File: src/rtl/arm_seq_ctrl_if.sv
// Sequencer <-> program memory / ALU datapath bundle.
// master = sequencer side, slave = memory + ALU + start-control side.
// Widths follow the sequencer's PC and register-select parameters.
interface arm_seq_ctrl_if #(
  parameter int PC_W  = 8,
  parameter int SEL_W = 3
);
  // start request
  logic             run;
  // program memory port
  logic             pm_en;
  logic [PC_W-1:0]  pm_addr;
  logic [15:0]      pm_rdata;
  // instruction / datapath control
  logic [15:0]      ir;
  logic [SEL_W-1:0] rd_sel;
  logic [SEL_W-1:0] rs_sel;
  logic             exec1;
  logic [15:0]      alu_d;
  // status
  logic             zflag;
  logic             busy;
  logic             halted;

  modport master (
    input  run, pm_rdata, alu_d,
    output pm_en, pm_addr, ir, rd_sel, rs_sel, exec1, zflag, busy, halted
  );

  modport slave (
    output run, pm_rdata, alu_d,
    input  pm_en, pm_addr, ir, rd_sel, rs_sel, exec1, zflag, busy, halted
  );
endinterface

File: src/rtl/arm_seq_ctrl.sv
// Fetch/execute sequencer: fetches 16-bit words, holds them in ir, strobes exec1, resolves NOP/JMP/JZ/HALT.
// Latency: 4 cycles per instruction (FETCH, LOAD, EXEC0, EXEC1); first pm_en 1 cycle after run seen in IDLE.
// No backpressure: memory data is expected 1 cycle after pm_en, ALU result while exec1 is high.
module arm_seq_ctrl #(
  parameter int              PC_W     = 8,
  parameter logic [PC_W-1:0] RESET_PC = '0,
  parameter int              SEL_W    = 3
) (
  input  logic          clk,
  input  logic          reset,
  arm_seq_ctrl_if.master bus
);

  typedef enum logic [2:0] {
    S_IDLE  = 3'd0,
    S_FETCH = 3'd1,
    S_LOAD  = 3'd2,
    S_EXEC0 = 3'd3,
    S_EXEC1 = 3'd4,
    S_HALT  = 3'd5
  } state_t;

  // Control-flow opcodes in ir[14:12] when ir[15] = 0; 100-111 fall through as NOP.
  localparam logic [2:0] OP_NOP  = 3'b000;
  localparam logic [2:0] OP_JMP  = 3'b001;
  localparam logic [2:0] OP_JZ   = 3'b010;
  localparam logic [2:0] OP_HALT = 3'b011;

  state_t          state_q,  state_d;
  logic [PC_W-1:0] pc_q,     pc_d;
  logic [15:0]     ir_q,     ir_d;
  logic            zflag_q,  zflag_d;
  logic            pm_en_q,  pm_en_d;
  logic            exec1_q,  exec1_d;
  logic            busy_q,   busy_d;
  logic            halted_q, halted_d;

  logic            is_alu_op;
  logic [2:0]      ctl_op;
  logic [PC_W-1:0] jmp_target;

  assign is_alu_op  = ir_q[15];
  assign ctl_op     = ir_q[14:12];
  assign jmp_target = ir_q[PC_W-1:0];

  // Next-state logic; the status/strobe outputs are decoded from the next
  // state so they come straight out of flops aligned with the state they flag.
  always_comb begin
    state_d = state_q;
    pc_d    = pc_q;
    ir_d    = ir_q;
    zflag_d = zflag_q;

    unique case (state_q)
      S_IDLE: begin
        if (bus.run) state_d = S_FETCH;
      end
      S_FETCH: begin
        state_d = S_LOAD;
      end
      S_LOAD: begin
        // Memory word arrives this cycle; pc advances here so that a
        // jump resolved in EXEC1 simply overrides the incremented value.
        ir_d    = bus.pm_rdata;
        pc_d    = pc_q + PC_W'(1);
        state_d = S_EXEC0;
      end
      S_EXEC0: begin
        state_d = S_EXEC1;
      end
      S_EXEC1: begin
        state_d = S_FETCH;
        if (is_alu_op) begin
          zflag_d = (bus.alu_d == 16'h0000);
        end else begin
          // Control ops never touch zflag; JZ tests the value left by the
          // most recent ALU instruction.
          case (ctl_op)
            OP_NOP:  pc_d = pc_q;
            OP_JMP:  pc_d = jmp_target;
            OP_JZ:   if (zflag_q) pc_d = jmp_target;
            OP_HALT: state_d = S_HALT;
            default: pc_d = pc_q;
          endcase
        end
      end
      S_HALT: begin
        state_d = S_HALT;
      end
      default: begin
        state_d = S_IDLE;
      end
    endcase

    pm_en_d  = (state_d == S_FETCH);
    exec1_d  = (state_d == S_EXEC1);
    busy_d   = (state_d == S_FETCH) || (state_d == S_LOAD) ||
               (state_d == S_EXEC0) || (state_d == S_EXEC1);
    halted_d = (state_d == S_HALT);
  end

  // All sequencer state and registered outputs; reset aborts any instruction in flight.
  always_ff @(posedge clk or posedge reset) begin
    if (reset) begin
      state_q  <= S_IDLE;
      pc_q     <= RESET_PC;
      ir_q     <= 16'h0000;
      zflag_q  <= 1'b0;
      pm_en_q  <= 1'b0;
      exec1_q  <= 1'b0;
      busy_q   <= 1'b0;
      halted_q <= 1'b0;
    end else begin
      state_q  <= state_d;
      pc_q     <= pc_d;
      ir_q     <= ir_d;
      zflag_q  <= zflag_d;
      pm_en_q  <= pm_en_d;
      exec1_q  <= exec1_d;
      busy_q   <= busy_d;
      halted_q <= halted_d;
    end
  end

  assign bus.pm_en   = pm_en_q;
  assign bus.pm_addr = pc_q;
  assign bus.ir      = ir_q;
  assign bus.rd_sel  = ir_q[2*SEL_W-1:SEL_W];
  assign bus.rs_sel  = ir_q[SEL_W-1:0];
  assign bus.exec1   = exec1_q;
  assign bus.zflag   = zflag_q;
  assign bus.busy    = busy_q;
  assign bus.halted  = halted_q;

endmodule

File: src/flat_wrapper.sv
// flat-port wrapper written by rule: the top's interface ports become plain ports
module arm_seq_ctrl_flat 
#(
  parameter int              PC_W     = 8,
  parameter logic [PC_W-1:0] RESET_PC = '0,
  parameter int              SEL_W    = 3
)
  (clk, reset, bus_run, bus_pm_rdata, bus_alu_d, bus_pm_en, bus_pm_addr, bus_ir, bus_rd_sel, bus_rs_sel, bus_exec1, bus_zflag, bus_busy, bus_halted);
  arm_seq_ctrl_if #(.PC_W(PC_W), .SEL_W(SEL_W)) bus_i ();
  input  logic clk;
  input  logic reset;
  input wire logic [$bits(bus_i.run)-1:0] bus_run;
  input wire logic [$bits(bus_i.pm_rdata)-1:0] bus_pm_rdata;
  input wire logic [$bits(bus_i.alu_d)-1:0] bus_alu_d;
  output wire logic [$bits(bus_i.pm_en)-1:0] bus_pm_en;
  output wire logic [$bits(bus_i.pm_addr)-1:0] bus_pm_addr;
  output wire logic [$bits(bus_i.ir)-1:0] bus_ir;
  output wire logic [$bits(bus_i.rd_sel)-1:0] bus_rd_sel;
  output wire logic [$bits(bus_i.rs_sel)-1:0] bus_rs_sel;
  output wire logic [$bits(bus_i.exec1)-1:0] bus_exec1;
  output wire logic [$bits(bus_i.zflag)-1:0] bus_zflag;
  output wire logic [$bits(bus_i.busy)-1:0] bus_busy;
  output wire logic [$bits(bus_i.halted)-1:0] bus_halted;
  assign bus_i.run = bus_run;
  assign bus_i.pm_rdata = bus_pm_rdata;
  assign bus_i.alu_d = bus_alu_d;
  assign bus_pm_en = bus_i.pm_en;
  assign bus_pm_addr = bus_i.pm_addr;
  assign bus_ir = bus_i.ir;
  assign bus_rd_sel = bus_i.rd_sel;
  assign bus_rs_sel = bus_i.rs_sel;
  assign bus_exec1 = bus_i.exec1;
  assign bus_zflag = bus_i.zflag;
  assign bus_busy = bus_i.busy;
  assign bus_halted = bus_i.halted;
  arm_seq_ctrl #(.PC_W(PC_W), .RESET_PC(RESET_PC), .SEL_W(SEL_W)) u_core (.clk(clk), .reset(reset), .bus(bus_i));
endmodule
File: config.mk
export PLATFORM = ihp-sg13g2
export DESIGN_NAME = arm_seq_ctrl_flat
export DESIGN_NICKNAME = d
export VERILOG_FILES = /design/src/rtl/arm_seq_ctrl_if.sv /design/src/rtl/arm_seq_ctrl.sv /design/src/flat_wrapper.sv
export SDC_FILE = /design/constraint.sdc
export NUM_CORES = 1
export LEC_CHECK = 0
export ABC_AREA = 1
export BUFFER_PORTS_ARGS = -buffer_cell sg13g2_buf_2
export CORE_ASPECT_RATIO = 1.4
export CORE_MARGIN = 17
export CORE_UTILIZATION = 44
export DETAILED_ROUTE_END_ITERATION = 10
export PLACE_DENSITY = 0.82
export SLEW_MARGIN = 0
export SYNTH_ARGS = -nofsm -noshare
export SYNTH_HDL_FRONTEND = slang
export SYNTH_SLANG_ARGS = --single-unit
File: constraint.sdc
create_clock -name clk -period 1 [get_ports clk]
set_input_delay 0.05 -clock clk [delete_from_list [all_inputs] [get_ports clk]]
set_output_delay 0.05 -clock clk [all_outputs]
set_load 0.1 [all_outputs]
==> results of run 1 <==
[routing by layer]
metal / global-route usage (%) / up-vias / routed length, um
Metal1: - / 767 / -
Metal2: 18.4 / 573 / 3440
Metal3: 9.06 / 17 / 2270
Metal4: 0 / 0 / 98
Metal5: 0 / - / 0
[power groups by stage]
stage          Sequential, mW  Combinational (mW)  Clock (mW)
2_1_floorplan            4.58                1.32           0
3_3_place_gp             2.90                3.76           0
3_5_place_dp             2.91                3.81           0
4_1_cts                  2.89                3.81       0.705
5_1_grt                  2.97                4.06       0.762
6_report                 2.90                3.87       0.687
[layout by cell type (no fill, tap or decap), drive strengths merged]
cell,n
nor4,4
a21oi,9
dfrbpq,32
nand4,3
nand3,9
xor2,1
nor3,3
xnor2,1
mux2,10
nor2,18
o21ai,13
and2,3
nand2b,4
dlygate4sd3,6
inv,14
nand2,33
buf,105
[worst min path at each step]
stage | end | depth (start not counted) | start
5_1_grt | u_core.bus.ir[0]$_DFFE_PP0P_ | 2 | bus_pm_rdata[0]
3_3_place_gp | u_core.bus.ir[3]$_DFFE_PP0P_ | 3 | bus_pm_rdata[3]
6_report | u_core.bus.ir[14]$_DFFE_PP0P_ | 3 | bus_pm_rdata[14]
3_5_place_dp | u_core.bus.ir[3]$_DFFE_PP0P_ | 3 | bus_pm_rdata[3]
4_1_cts | u_core.bus.ir[3]$_DFFE_PP0P_ | 3 | bus_pm_rdata[3]
2_1_floorplan | u_core.bus.ir[14]$_DFFE_PP0P_ | 2 | bus_pm_rdata[14]
[flip-flops by register name, indices dropped and copies added (netlist names)]
signal and cells:
u_core.bus.busy 1, u_core.bus.exec1 1, u_core.bus.halted 1, u_core.bus.pm_en 1, u_core.state_q 3, u_core.bus.pm_addr 8
u_core.bus.zflag 1, u_core.bus.ir 16
[repair_timing]
item                                    4_1_cts  5_1_grt
hold buffers                                  0        6
setup buffers                                 0        3
endpoints found under the setup margin        0       17
hold endpoints to repair                      0        6
gates resized for setup                       0        8
[kinds of logic (layout without fill, tap and decap cells)]
group | count (synthesis) | after routing | synth area share [%]
AO/OA/AOI/OAI | 22 | 22 | 7.39
XOR/XNOR | 2 | 2 | 1.05
buffers and inverters | 23 | 125 | 5.16
flip-flops | 32 | 32 | 56.5
multiplexers | 10 | 10 | 6.54
AND/OR/NAND/NOR | 77 | 77 | 23.4
[tightest hold or removal path: stages]
cell     delay, ps
buf_2           60
inv_1           30
o21ai_1         50
[area by class of cell]
class                      instances  share of cell area [%]
clock buffer                      15                    4.54
multi-input combinational        111                    28.1
timing repair buffer              96                    23.7
inverter                          14                    2.13
sequential                        32                    41.4
==> reports/metrics.yaml, run 1 <==
violations: "negative setup slack"
fillers: 325
antenna_left: 0
crit_path_top_delay_cell: "dfrbpq_2"
drcViolationCount: 0
hold_class: "primary input to register"
grt_max_degree: 9
buffer_ports.inserted: 69
tapcell.inserted: 0
clockBufferDepth: 2
synth_seq_cells: 32
routabilityCongestion: 0.580
yosysUniqueCellTypes: 22
ioPinCount: 70
timing.critical_path.from_type: "register"
yosysTopAreaCellShare_pct: 56.5
die_w_um: 101
tritoncts: "done"
fp.dieArea_sq_mm: 0.0129
grt_pass1_vias: 1359
clock_sink_count: 32
cpLargestDelayFamily: "simple AND/OR/NAND/NOR gates"
stdcell_area_sq_mm: 0.00384
area_growth_pct: 38.2
number_of_placement_rows: 24
clk_pin_slew_ps: 40
first_pass_grt_wire_length_um: 8720
synthesis.area_sq_mm: 0.00278
regToRegStartpoint: "u_core.state_q[2]$_DFF_PP0_"
syn_area_per_cell_sq_um: 16.7
post-route-worst-setup-slack_ps: -7.19
placed_cells_incl_taps: 244
finalCritPeriodShare_pct: 101
path_max_fanout: 7
drt_wl_total_um: 5810
antennaDiodeCount: 0
post_route_cells_drive_above_1_share_pct: 41.0
globalRouteTotalUtil_pct: 6.48
crit_chain: "buf_1 > nand2_2 > o21ai_1 > nand2b_2 > buf_1 > nand2_1 > nand2_1"
dr_vias: 1357
design_power_total_mw: 7.46
final.hold.worst_slack_ps: 15.8
post-synth-top-count-cell: "dfrbpq_1"
drv_slew: 0
tns_setup_ps: -8.73
slew-limit-headroom_pct: 91.2
static-leakage-power_nw: 162
seq_area_sq_mm: 0.00159
worst_skew_pair.late_latency_ps: 210
worstRegToRegCells: 7
nets: 299
finClkSkew_ps: 5.06
setup.worst_path.start: "u_core.state_q[2]$_DFF_PP0_"
setup_viol: 2
share_comb_of_total_power_pct: 51.8
cts-htree-levels: 3
first_iteration_detailed_routing_drc_count: 76
cp-endpoint: "u_core.bus.pm_addr[6]$_DFFE_PP0P_"
die_height_um: 128
powerDensity_mw_per_mm2: 1940
power_switching_mw: 3.54
numCtsBuffers: 9
worst_path_bufs_invs: 2
post-route-util_pct: 63.4
initial_utilization_pct: 45.9
placement.setup.worst_slack_ps: 3.51
crit_arrival_ps: 1110
grt.overflow.total: 0
tightestPinTransition_ps: 220
path_class: "register to register"
max-cap-violations: 0
shortest_period_the_worst_path_allows_ps: 1010
yosys_most_used_dff: "dfrbpq_1"
detail_route.first_pass.iterations: 4
hold_viol_final: 0
yosysWarningCount: 1
grt_antenna_before_repair: 0
crit_path_end_kind: "register"
switching_share_pct: 47.4
placed_cell_area_sq_mm: 0.00351
clock_tree.root_cell: "buf_4"
synthTopCellsByCount: "32 x dfrbpq_1, 31 x nand2_1, 17 x nor2_1"
vdd_drop_max_mv: 16.6
vias_per_cell: 5.06
critical_path_cell_count: 7
place_hpwl_um: 4750
clock_power_share_pct: 9.2
finalNonFillerCells: 268
synthTopCellsByArea: "dfrbpq_1 56%, nand2_1 8.1%, mux2_1 6.5%"
number_of_max_fanout_violations_in_the_final_report: 0
area_occupied_by_multi_input_gates_sq_mm: 0.00108
wl_per_cell_um: 21.7
core-area_sq_mm: 0.00605
netlist_instances: 166
cp_data_required_time_ps: 1100
result_of_the_run: "finished, violations left"
biggest_area_consumer_among_synthesized_cells: "dfrbpq_1"
grt_setup_unrepaired: "true"
fmaxAchievable_ghz: 0.993
power.internal_mw: 3.92
reg_power_share_pct: 38.9
reg2reg_setup_slack_ps: -7
synth_nets: 201
seq_area_frac_synth_pct: 56.5
r2r_end: "u_core.bus.pm_addr[6]$_DFFE_PP0P_"
delay_contributed_by_the_slowest_stage_of_the_critical_path_ps: 220
Note: power is estimated with default switching activity, not from simulation.
==> run 2, diff against run 1 <==
--- a/config.mk
+++ b/config.mk
@@ -7,11 +7,13 @@
 export LEC_CHECK = 0
 export ABC_AREA = 1
 export BUFFER_PORTS_ARGS = -buffer_cell sg13g2_buf_2
+export CELL_PAD_IN_SITES_DETAIL_PLACEMENT = 0
+export CELL_PAD_IN_SITES_GLOBAL_PLACEMENT = 1
 export CORE_ASPECT_RATIO = 1.4
 export CORE_MARGIN = 17
-export CORE_UTILIZATION = 44
+export CORE_UTILIZATION = 34
 export DETAILED_ROUTE_END_ITERATION = 10
-export PLACE_DENSITY = 0.82
+export PLACE_DENSITY = 0.83
 export SLEW_MARGIN = 0
 export SYNTH_ARGS = -nofsm -noshare
 export SYNTH_HDL_FRONTEND = slang
==> reports/metrics.yaml, run 2 (synthesis results as in run 1) <==
final_common_cell: "buf_2"  # unchanged
delay_contributed_by_the_slowest_stage_of_the_critical_path_ps: 220  # about the same
finalNonFillerCells: 264  # was 268
crit_arrival_ps: 1100  # was 1110 ps
die_height_um: 141  # was 128 um
post-route-worst-setup-slack_ps: 13.7  # was -7.19 ps
area_growth_pct: 37.1  # was 38.2%
buffer_ports.inserted: 69  # unchanged
design_power_total_mw: 7.51  # was 7.46 mW
tightestPinTransition_ps: 236  # was 220 ps
detail_route.first_pass.iterations: 4  # unchanged
grt_max_degree: 9  # unchanged
clock_sink_count: 32  # unchanged
worst_path_bufs_invs: 1  # was 2
cp_data_required_time_ps: 1110  # was 1100 ps
path_class: "register to register"  # unchanged
grt_pass1_vias: 1314  # was 1359
final_cell_mix: "75 x buf_2, 25 x nand2_1, 20 x dfrbpq_1, 17 x buf_1, 14 x nor2_1"  # was 75 x buf_2, 28 x nand2_1, 20 x dfrbpq_1, 19 x buf_1, 16 x nor2_1
result_of_the_run: "finished clean"  # was finished, violations left
max-cap-violations: 0  # unchanged
slew-limit-headroom_pct: 90.6  # was 91.2%
clock_tree.root_cell: "buf_4"  # unchanged
dr_vias: 1319  # was 1357
tapcell.inserted: 0  # unchanged
antenna_left: 0  # unchanged
fp.dieArea_sq_mm: 0.0156  # was 0.0129 sq mm
globalRouteTotalUtil_pct: 5.52  # was 6.48%
place_hpwl_um: 4920  # was 4750 um
placement.setup.worst_slack_ps: 15.8  # was 3.51 ps
path_max_fanout: 7  # unchanged
grt.overflow.total: 0  # unchanged
grt_setup_unrepaired: "true"  # unchanged
grt_antenna_before_repair: 0  # unchanged
finClkSkew_ps: 4.27  # was 5.06 ps
numCtsBuffers: 9  # unchanged
crit_path_end_kind: "register"  # unchanged
core-area_sq_mm: 0.00774  # was 0.00605 sq mm
fmaxAchievable_ghz: 1.01  # was 0.993 GHz
first_iteration_detailed_routing_drc_count: 31  # was 76
hold_viol_final: 0  # unchanged
ioPinCount: 70  # unchanged
powerDensity_mw_per_mm2: 1970  # was 1940 mW/mm^2
seq_area_sq_mm: 0.00159  # unchanged
routabilityCongestion: 0.540  # was 0.580
timing.critical_path.from_type: "register"  # unchanged
cpMostUsedCell: "nand2_2"
vias_per_cell: 5.00  # was 5.06
crit_chain: "nor2_2 > nand2_2 > o21ai_1 > nand2b_2 > buf_1 > nand2_2 > nand2_1"  # was buf_1 > nand2_2 > o21ai_1 > nand2b_2 > buf_1 > nand2_1 > nand2_1
setup_viol: 0  # was 2
cpLargestDelayFamily: "simple AND/OR/NAND/NOR gates"  # unchanged
clockBufferDepth: 2  # unchanged
nets: 295  # was 299
fillers: 479  # was 325
vdd_drop_max_mv: 8.01  # was 16.6 mV
static-leakage-power_nw: 265  # was 162 nW
tritoncts: "done"  # unchanged
first_pass_grt_wire_length_um: 9010  # was 8720 um
number_of_max_fanout_violations_in_the_final_report: 0  # unchanged
placed_cells_incl_taps: 241  # was 244
drv_slew: 0  # unchanged
drcViolationCount: 0  # unchanged
hold_class: "primary input to register"  # unchanged
drt_wl_total_um: 6010  # was 5810 um
wl_per_cell_um: 22.8  # was 21.7 um
initial_utilization_pct: 35.9  # was 45.9%
cts-htree-levels: 3  # unchanged
finalCritPeriodShare_pct: 98.6  # was 101%
clk_pin_slew_ps: 40  # about the same
crit_path_top_delay_cell: "dfrbpq_2"  # unchanged
shortest_period_the_worst_path_allows_ps: 986  # was 1010 ps
post_route_cells_drive_above_1_share_pct: 43.2  # was 41.0%
worst_skew_pair.late_latency_ps: 220  # was 210 ps
largest_register_ffs: 16  # unchanged
area_occupied_by_multi_input_gates_sq_mm: 0.00110  # was 0.00108 sq mm
number_of_placement_rows: 27  # was 24
die_w_um: 110  # was 101 um
post-route-util_pct: 49.2  # was 63.4%
antennaDiodeCount: 0  # unchanged
run 2: worst paths after layout:
kind | from | end | slack, ps | cells past startpoint
max in group asynchronous | reset | u_core.bus.ir[1]$_DFFE_PP0P_ | 530 | 3
hold reg to reg | u_core.bus.pm_addr[7]$_DFFE_PP0P_ | u_core.bus.pm_addr[7]$_DFFE_PP0P_ | 310 | 2
hold / removal | bus_pm_rdata[15] | u_core.bus.ir[15]$_DFFE_PP0P_ | 10 | 3
setup reg to reg | u_core.state_q[1]$_DFF_PP0_ | u_core.bus.pm_addr[4]$_DFFE_PP0P_ | 10 | 7
min in group asynchronous | reset | u_core.bus.ir[7]$_DFFE_PP0P_ | 160 | 2
setup / recovery | u_core.state_q[1]$_DFF_PP0_ | u_core.bus.pm_addr[4]$_DFFE_PP0P_ | 10 | 7
run 2: worst register-to-register path, stage by stage (launching register included):
cell and delay, ps:
dfrbpq_2 220, nor2_2 80, nand2_2 70, o21ai_1 150
nand2b_2 180, buf_1 100, nand2_2 40, nand2_1 30
run 2: cell type report:
class / instances / share of cell area [%]
Clock buffer: 15 / 4.58
Inverter: 14 / 2.05
Multi-Input combinational cell: 111 / 28.9
Sequential cell: 32 / 41.8
Timing Repair Buffer: 92 / 22.7
run 2: where the power goes:
part / switching (mW) / internal, mW / total, mW
Combinational: 2.94 / 0.960 / 3.90
Clock: 0.311 / 0.396 / 0.707
Sequential: 0.320 / 2.58 / 2.90
Total: 3.57 / 3.94 / 7.51
run 2: routing by layer:
metal	global-route usage (%)	vias up	wire, um
Metal1	-	764	-
Metal2	17.2	549	3920
Metal5	0	-	0
Metal4	0	0	31
Metal3	6.38	6	2060
run 2: repair_timing:
| item | CTS | global route |
|---|---|---|
| endpoints found under the setup margin | 0 | 16 |
| hold endpoints to repair | 2 | 3 |
| hold buffers | 2 | 3 |
| setup buffers | 0 | 3 |
| gates resized for setup | 0 | 13 |
run 2: through the flow:
| stage | hold slack (ps) | instance area, sq um | setup TNS [ps] |
|---|---|---|---|
| 4_1_cts | 0.915 | 3700 | 0 |
| 2_1_floorplan | 162 | 2800 | -30.7 |
| 3_3_place_gp | 225 | 3490 | 0 |
| 3_5_place_dp | 229 | 3490 | 0 |
| 6_report | 14.7 | 3800 | 0 |
| 5_1_grt | 2.01 | 3800 | -223 |
==> run 3, diff against run 2 <==
--- a/config.mk
+++ b/config.mk
@@ -11,9 +11,9 @@
 export CELL_PAD_IN_SITES_GLOBAL_PLACEMENT = 1
 export CORE_ASPECT_RATIO = 1.4
 export CORE_MARGIN = 17
-export CORE_UTILIZATION = 34
+export CORE_UTILIZATION = 37
 export DETAILED_ROUTE_END_ITERATION = 10
-export PLACE_DENSITY = 0.83
+export PLACE_DENSITY = 0.85
 export SLEW_MARGIN = 0
 export SYNTH_ARGS = -nofsm -noshare
 export SYNTH_HDL_FRONTEND = slang
==> constraint.sdc (replaced) <==
create_clock -name clk -period 1.1 [get_ports clk]
set_input_delay 0.055 -clock clk [delete_from_list [all_inputs] [get_ports clk]]
set_output_delay 0.055 -clock clk [all_outputs]
set_load 0.1 [all_outputs]
==> reports/metrics.yaml, run 3 (synthesis results as in run 1) <==
final_common_cell: "buf_2"  # unchanged
numCtsBuffers: 9  # unchanged
cts-htree-levels: 3  # unchanged
delay_contributed_by_the_slowest_stage_of_the_critical_path_ps: 210  # was 220 ps
crit_path_top_delay_cell: "dfrbpq_2"  # unchanged
fmaxAchievable_ghz: 1.02  # was 1.01 GHz
clk_pin_slew_ps: 40  # about the same
worst_skew_pair.late_latency_ps: 210  # was 220 ps
cpMostUsedCell: "nand2_1"  # was nand2_2
routed-wl-metal3_um: 1930  # was 2060 um
place_hpwl_um: 4810  # was 4920 um
die_height_um: 136  # was 141 um
largest_register_ffs: 16  # unchanged
area_growth_pct: 31.9  # was 37.1%
grt_max_degree: 9  # unchanged
final_cell_mix: "74 x buf_2, 31 x nand2_1, 22 x dfrbpq_1, 17 x nor2_1, 16 x buf_1"  # was 75 x buf_2, 25 x nand2_1, 20 x dfrbpq_1, 17 x buf_1, 14 x nor2_1
first_iteration_detailed_routing_drc_count: 58  # was 31
drcViolationCount: 0  # unchanged
result_of_the_run: "finished clean"  # unchanged
grt_setup_unrepaired: "false"  # was true
buffer_ports.inserted: 69  # unchanged
tritoncts: "done"  # unchanged
hold_viol_final: 0  # unchanged
slew-limit-headroom_pct: 91.0  # was 90.6%
power.internal_mw: 3.50  # was 3.94 mW
antennaDiodeCount: 0  # unchanged
timing.critical_path.from_type: "register"  # unchanged
clockBufferDepth: 2  # unchanged
static-leakage-power_nw: 233  # was 265 nW
detail_route.first_pass.iterations: 5  # was 4
crit_chain: "nor2_2 > nand2_2 > nand2_1 > o21ai_1 > nand2b_2 > nor2_1 > nand2_1 > nand2_1"  # was nor2_2 > nand2_2 > o21ai_1 > nand2b_2 > buf_1 > nand2_2 > nand2_1
finalCritPeriodShare_pct: 89.5  # was 98.6%
hold_buffers: 0  # was 2
switching_share_pct: 47.7  # was 47.6%
dr_vias: 1311  # was 1319
power_switching_mw: 3.19  # was 3.57 mW
placement.setup.worst_slack_ps: 33.6  # was 15.8 ps
worst_path_bufs_invs: 0  # was 1
grt_antenna_before_repair: 0  # unchanged
design_power_total_mw: 6.69  # was 7.51 mW
tns_setup_ps: 0  # unchanged
share_comb_of_total_power_pct: 51.4  # was 52.0%
clock_tree.root_cell: "buf_4"  # unchanged
first_pass_grt_wire_length_um: 8810  # was 9010 um
fp.dieArea_sq_mm: 0.0146  # was 0.0156 sq mm
finClkSkew_ps: 4.07  # was 4.27 ps
detail_route.wirelength.metal2_um: 3880  # was 3920 um
die_w_um: 107  # was 110 um
hold_class: "primary input to register"  # unchanged
antenna_left: 0  # unchanged
crit_path_end_kind: "register"  # unchanged
clock_sink_count: 32  # unchanged
setup_viol: 0  # unchanged
reg_power_share_pct: 39.1  # was 38.6%
stdcell_area_sq_mm: 0.00366  # was 0.00380 sq mm
drv_slew: 0  # unchanged
core-area_sq_mm: 0.00712  # was 0.00774 sq mm
globalRouteTotalUtil_pct: 5.79  # was 5.52%
number_of_max_fanout_violations_in_the_final_report: 0  # unchanged
initial_utilization_pct: 39.0  # was 35.9%
detailroute.wirelength.metal4_um: 82  # was 31 um
routabilityCongestion: 0.489  # was 0.540
shortest_period_the_worst_path_allows_ps: 985  # was 986 ps
vdd_drop_max_mv: 12.6  # was 8.01 mV
wl_per_cell_um: 22.9  # was 22.8 um
vias_per_cell: 5.10  # was 5.00
post_route_cells_drive_above_1_share_pct: 39.7  # was 43.2%
placed_cell_area_sq_mm: 0.00346  # was 0.00349 sq mm
post-route-util_pct: 51.4  # was 49.2%
path_class: "register to register"  # unchanged
number_of_placement_rows: 26  # was 27
powerDensity_mw_per_mm2: 1830  # was 1970 mW/mm^2
drt_wl_total_um: 5890  # was 6010 um
cp_data_required_time_ps: 1200  # was 1110 ps
clock_power_share_pct: 9.5  # was 9.4%
path_max_fanout: 7  # unchanged
grt.overflow.total: 0  # unchanged
max-cap-violations: 0  # unchanged
tapcell.inserted: 0  # unchanged
nets: 288  # was 295
cpLargestDelayFamily: "simple AND/OR/NAND/NOR gates"  # unchanged
ioPinCount: 70  # unchanged
tightestPinTransition_ps: 226  # was 236 ps
crit_arrival_ps: 1080  # was 1100 ps
post-route-worst-setup-slack_ps: 115  # was 13.7 ps
grt_pass1_vias: 1354  # was 1314
==> run 3: repair_timing <==
action | CTS | global route
setup endpoints to repair | 0 | 6
setup buffers | 0 | 3
hold endpoints to repair | 0 | 0
resized for setup | 0 | 4
==> run 3: layout make-up <==
type                       instances  area, sq um
inverter                          14         78.0
sequential                        32         1590
multi-input combinational        111         1070
timing repair buffer              85          758
clock buffer                      15          174
fill                             445         3460
==> run 3: path summary, 6_finish.rpt <==
check                                               endpoint  slack (ps)  cells after the start                         startpoint
setup reg to reg           u_core.bus.pm_addr[6]$_DFFE_PP0P_         120                      8        u_core.state_q[2]$_DFF_PP0_
min in group asynchronous      u_core.bus.ir[14]$_DFFE_PP0P_         190                      3                              reset
hold reg to reg            u_core.bus.pm_addr[7]$_DFFE_PP0P_         310                      2  u_core.bus.pm_addr[7]$_DFFE_PP0P_
max in group asynchronous      u_core.bus.ir[13]$_DFFE_PP0P_         610                      4                              reset
hold / removal                 u_core.bus.ir[14]$_DFFE_PP0P_          20                      3                   bus_pm_rdata[14]
setup / recovery           u_core.bus.pm_addr[6]$_DFFE_PP0P_         120                      8        u_core.state_q[2]$_DFF_PP0_
==> run 3: worst min-delay path: cells and delay by family <==
kind | cells | cell delay, ps
buf+inv | 2 | 90
compound gates | 1 | 50
==> run 3: metrics by stage <==
stage	hold slack, ps	cells
global placement	233	239
detailed placement	234	239
CTS	5.75	254
floorplan	167	166
global route	0.255	257
finish	15.3	257
==> run 3: power groups by stage <==
stage | combinational [mW] | clock (mW) | sequential, mW
floorplan | 1.20 | 0 | 4.16
global placement | 3.42 | 0 | 2.63
detailed placement | 3.43 | 0 | 2.63
CTS | 3.44 | 0.655 | 2.62
global route | 3.63 | 0.707 | 2.68
finish | 3.44 | 0.636 | 2.62
==> run 3: metal layers <==
| metal | vias to the layer above | part of all wire (%) | track usage (%) |
|---|---|---|---|
| Metal5 | - | 0 | 0 |
| Metal4 | 0 | 1.4 | 0 |
| Metal3 | 11 | 33 | 6.90 |
| Metal2 | 554 | 66 | 17.5 |
| Metal1 | 746 | - | - |
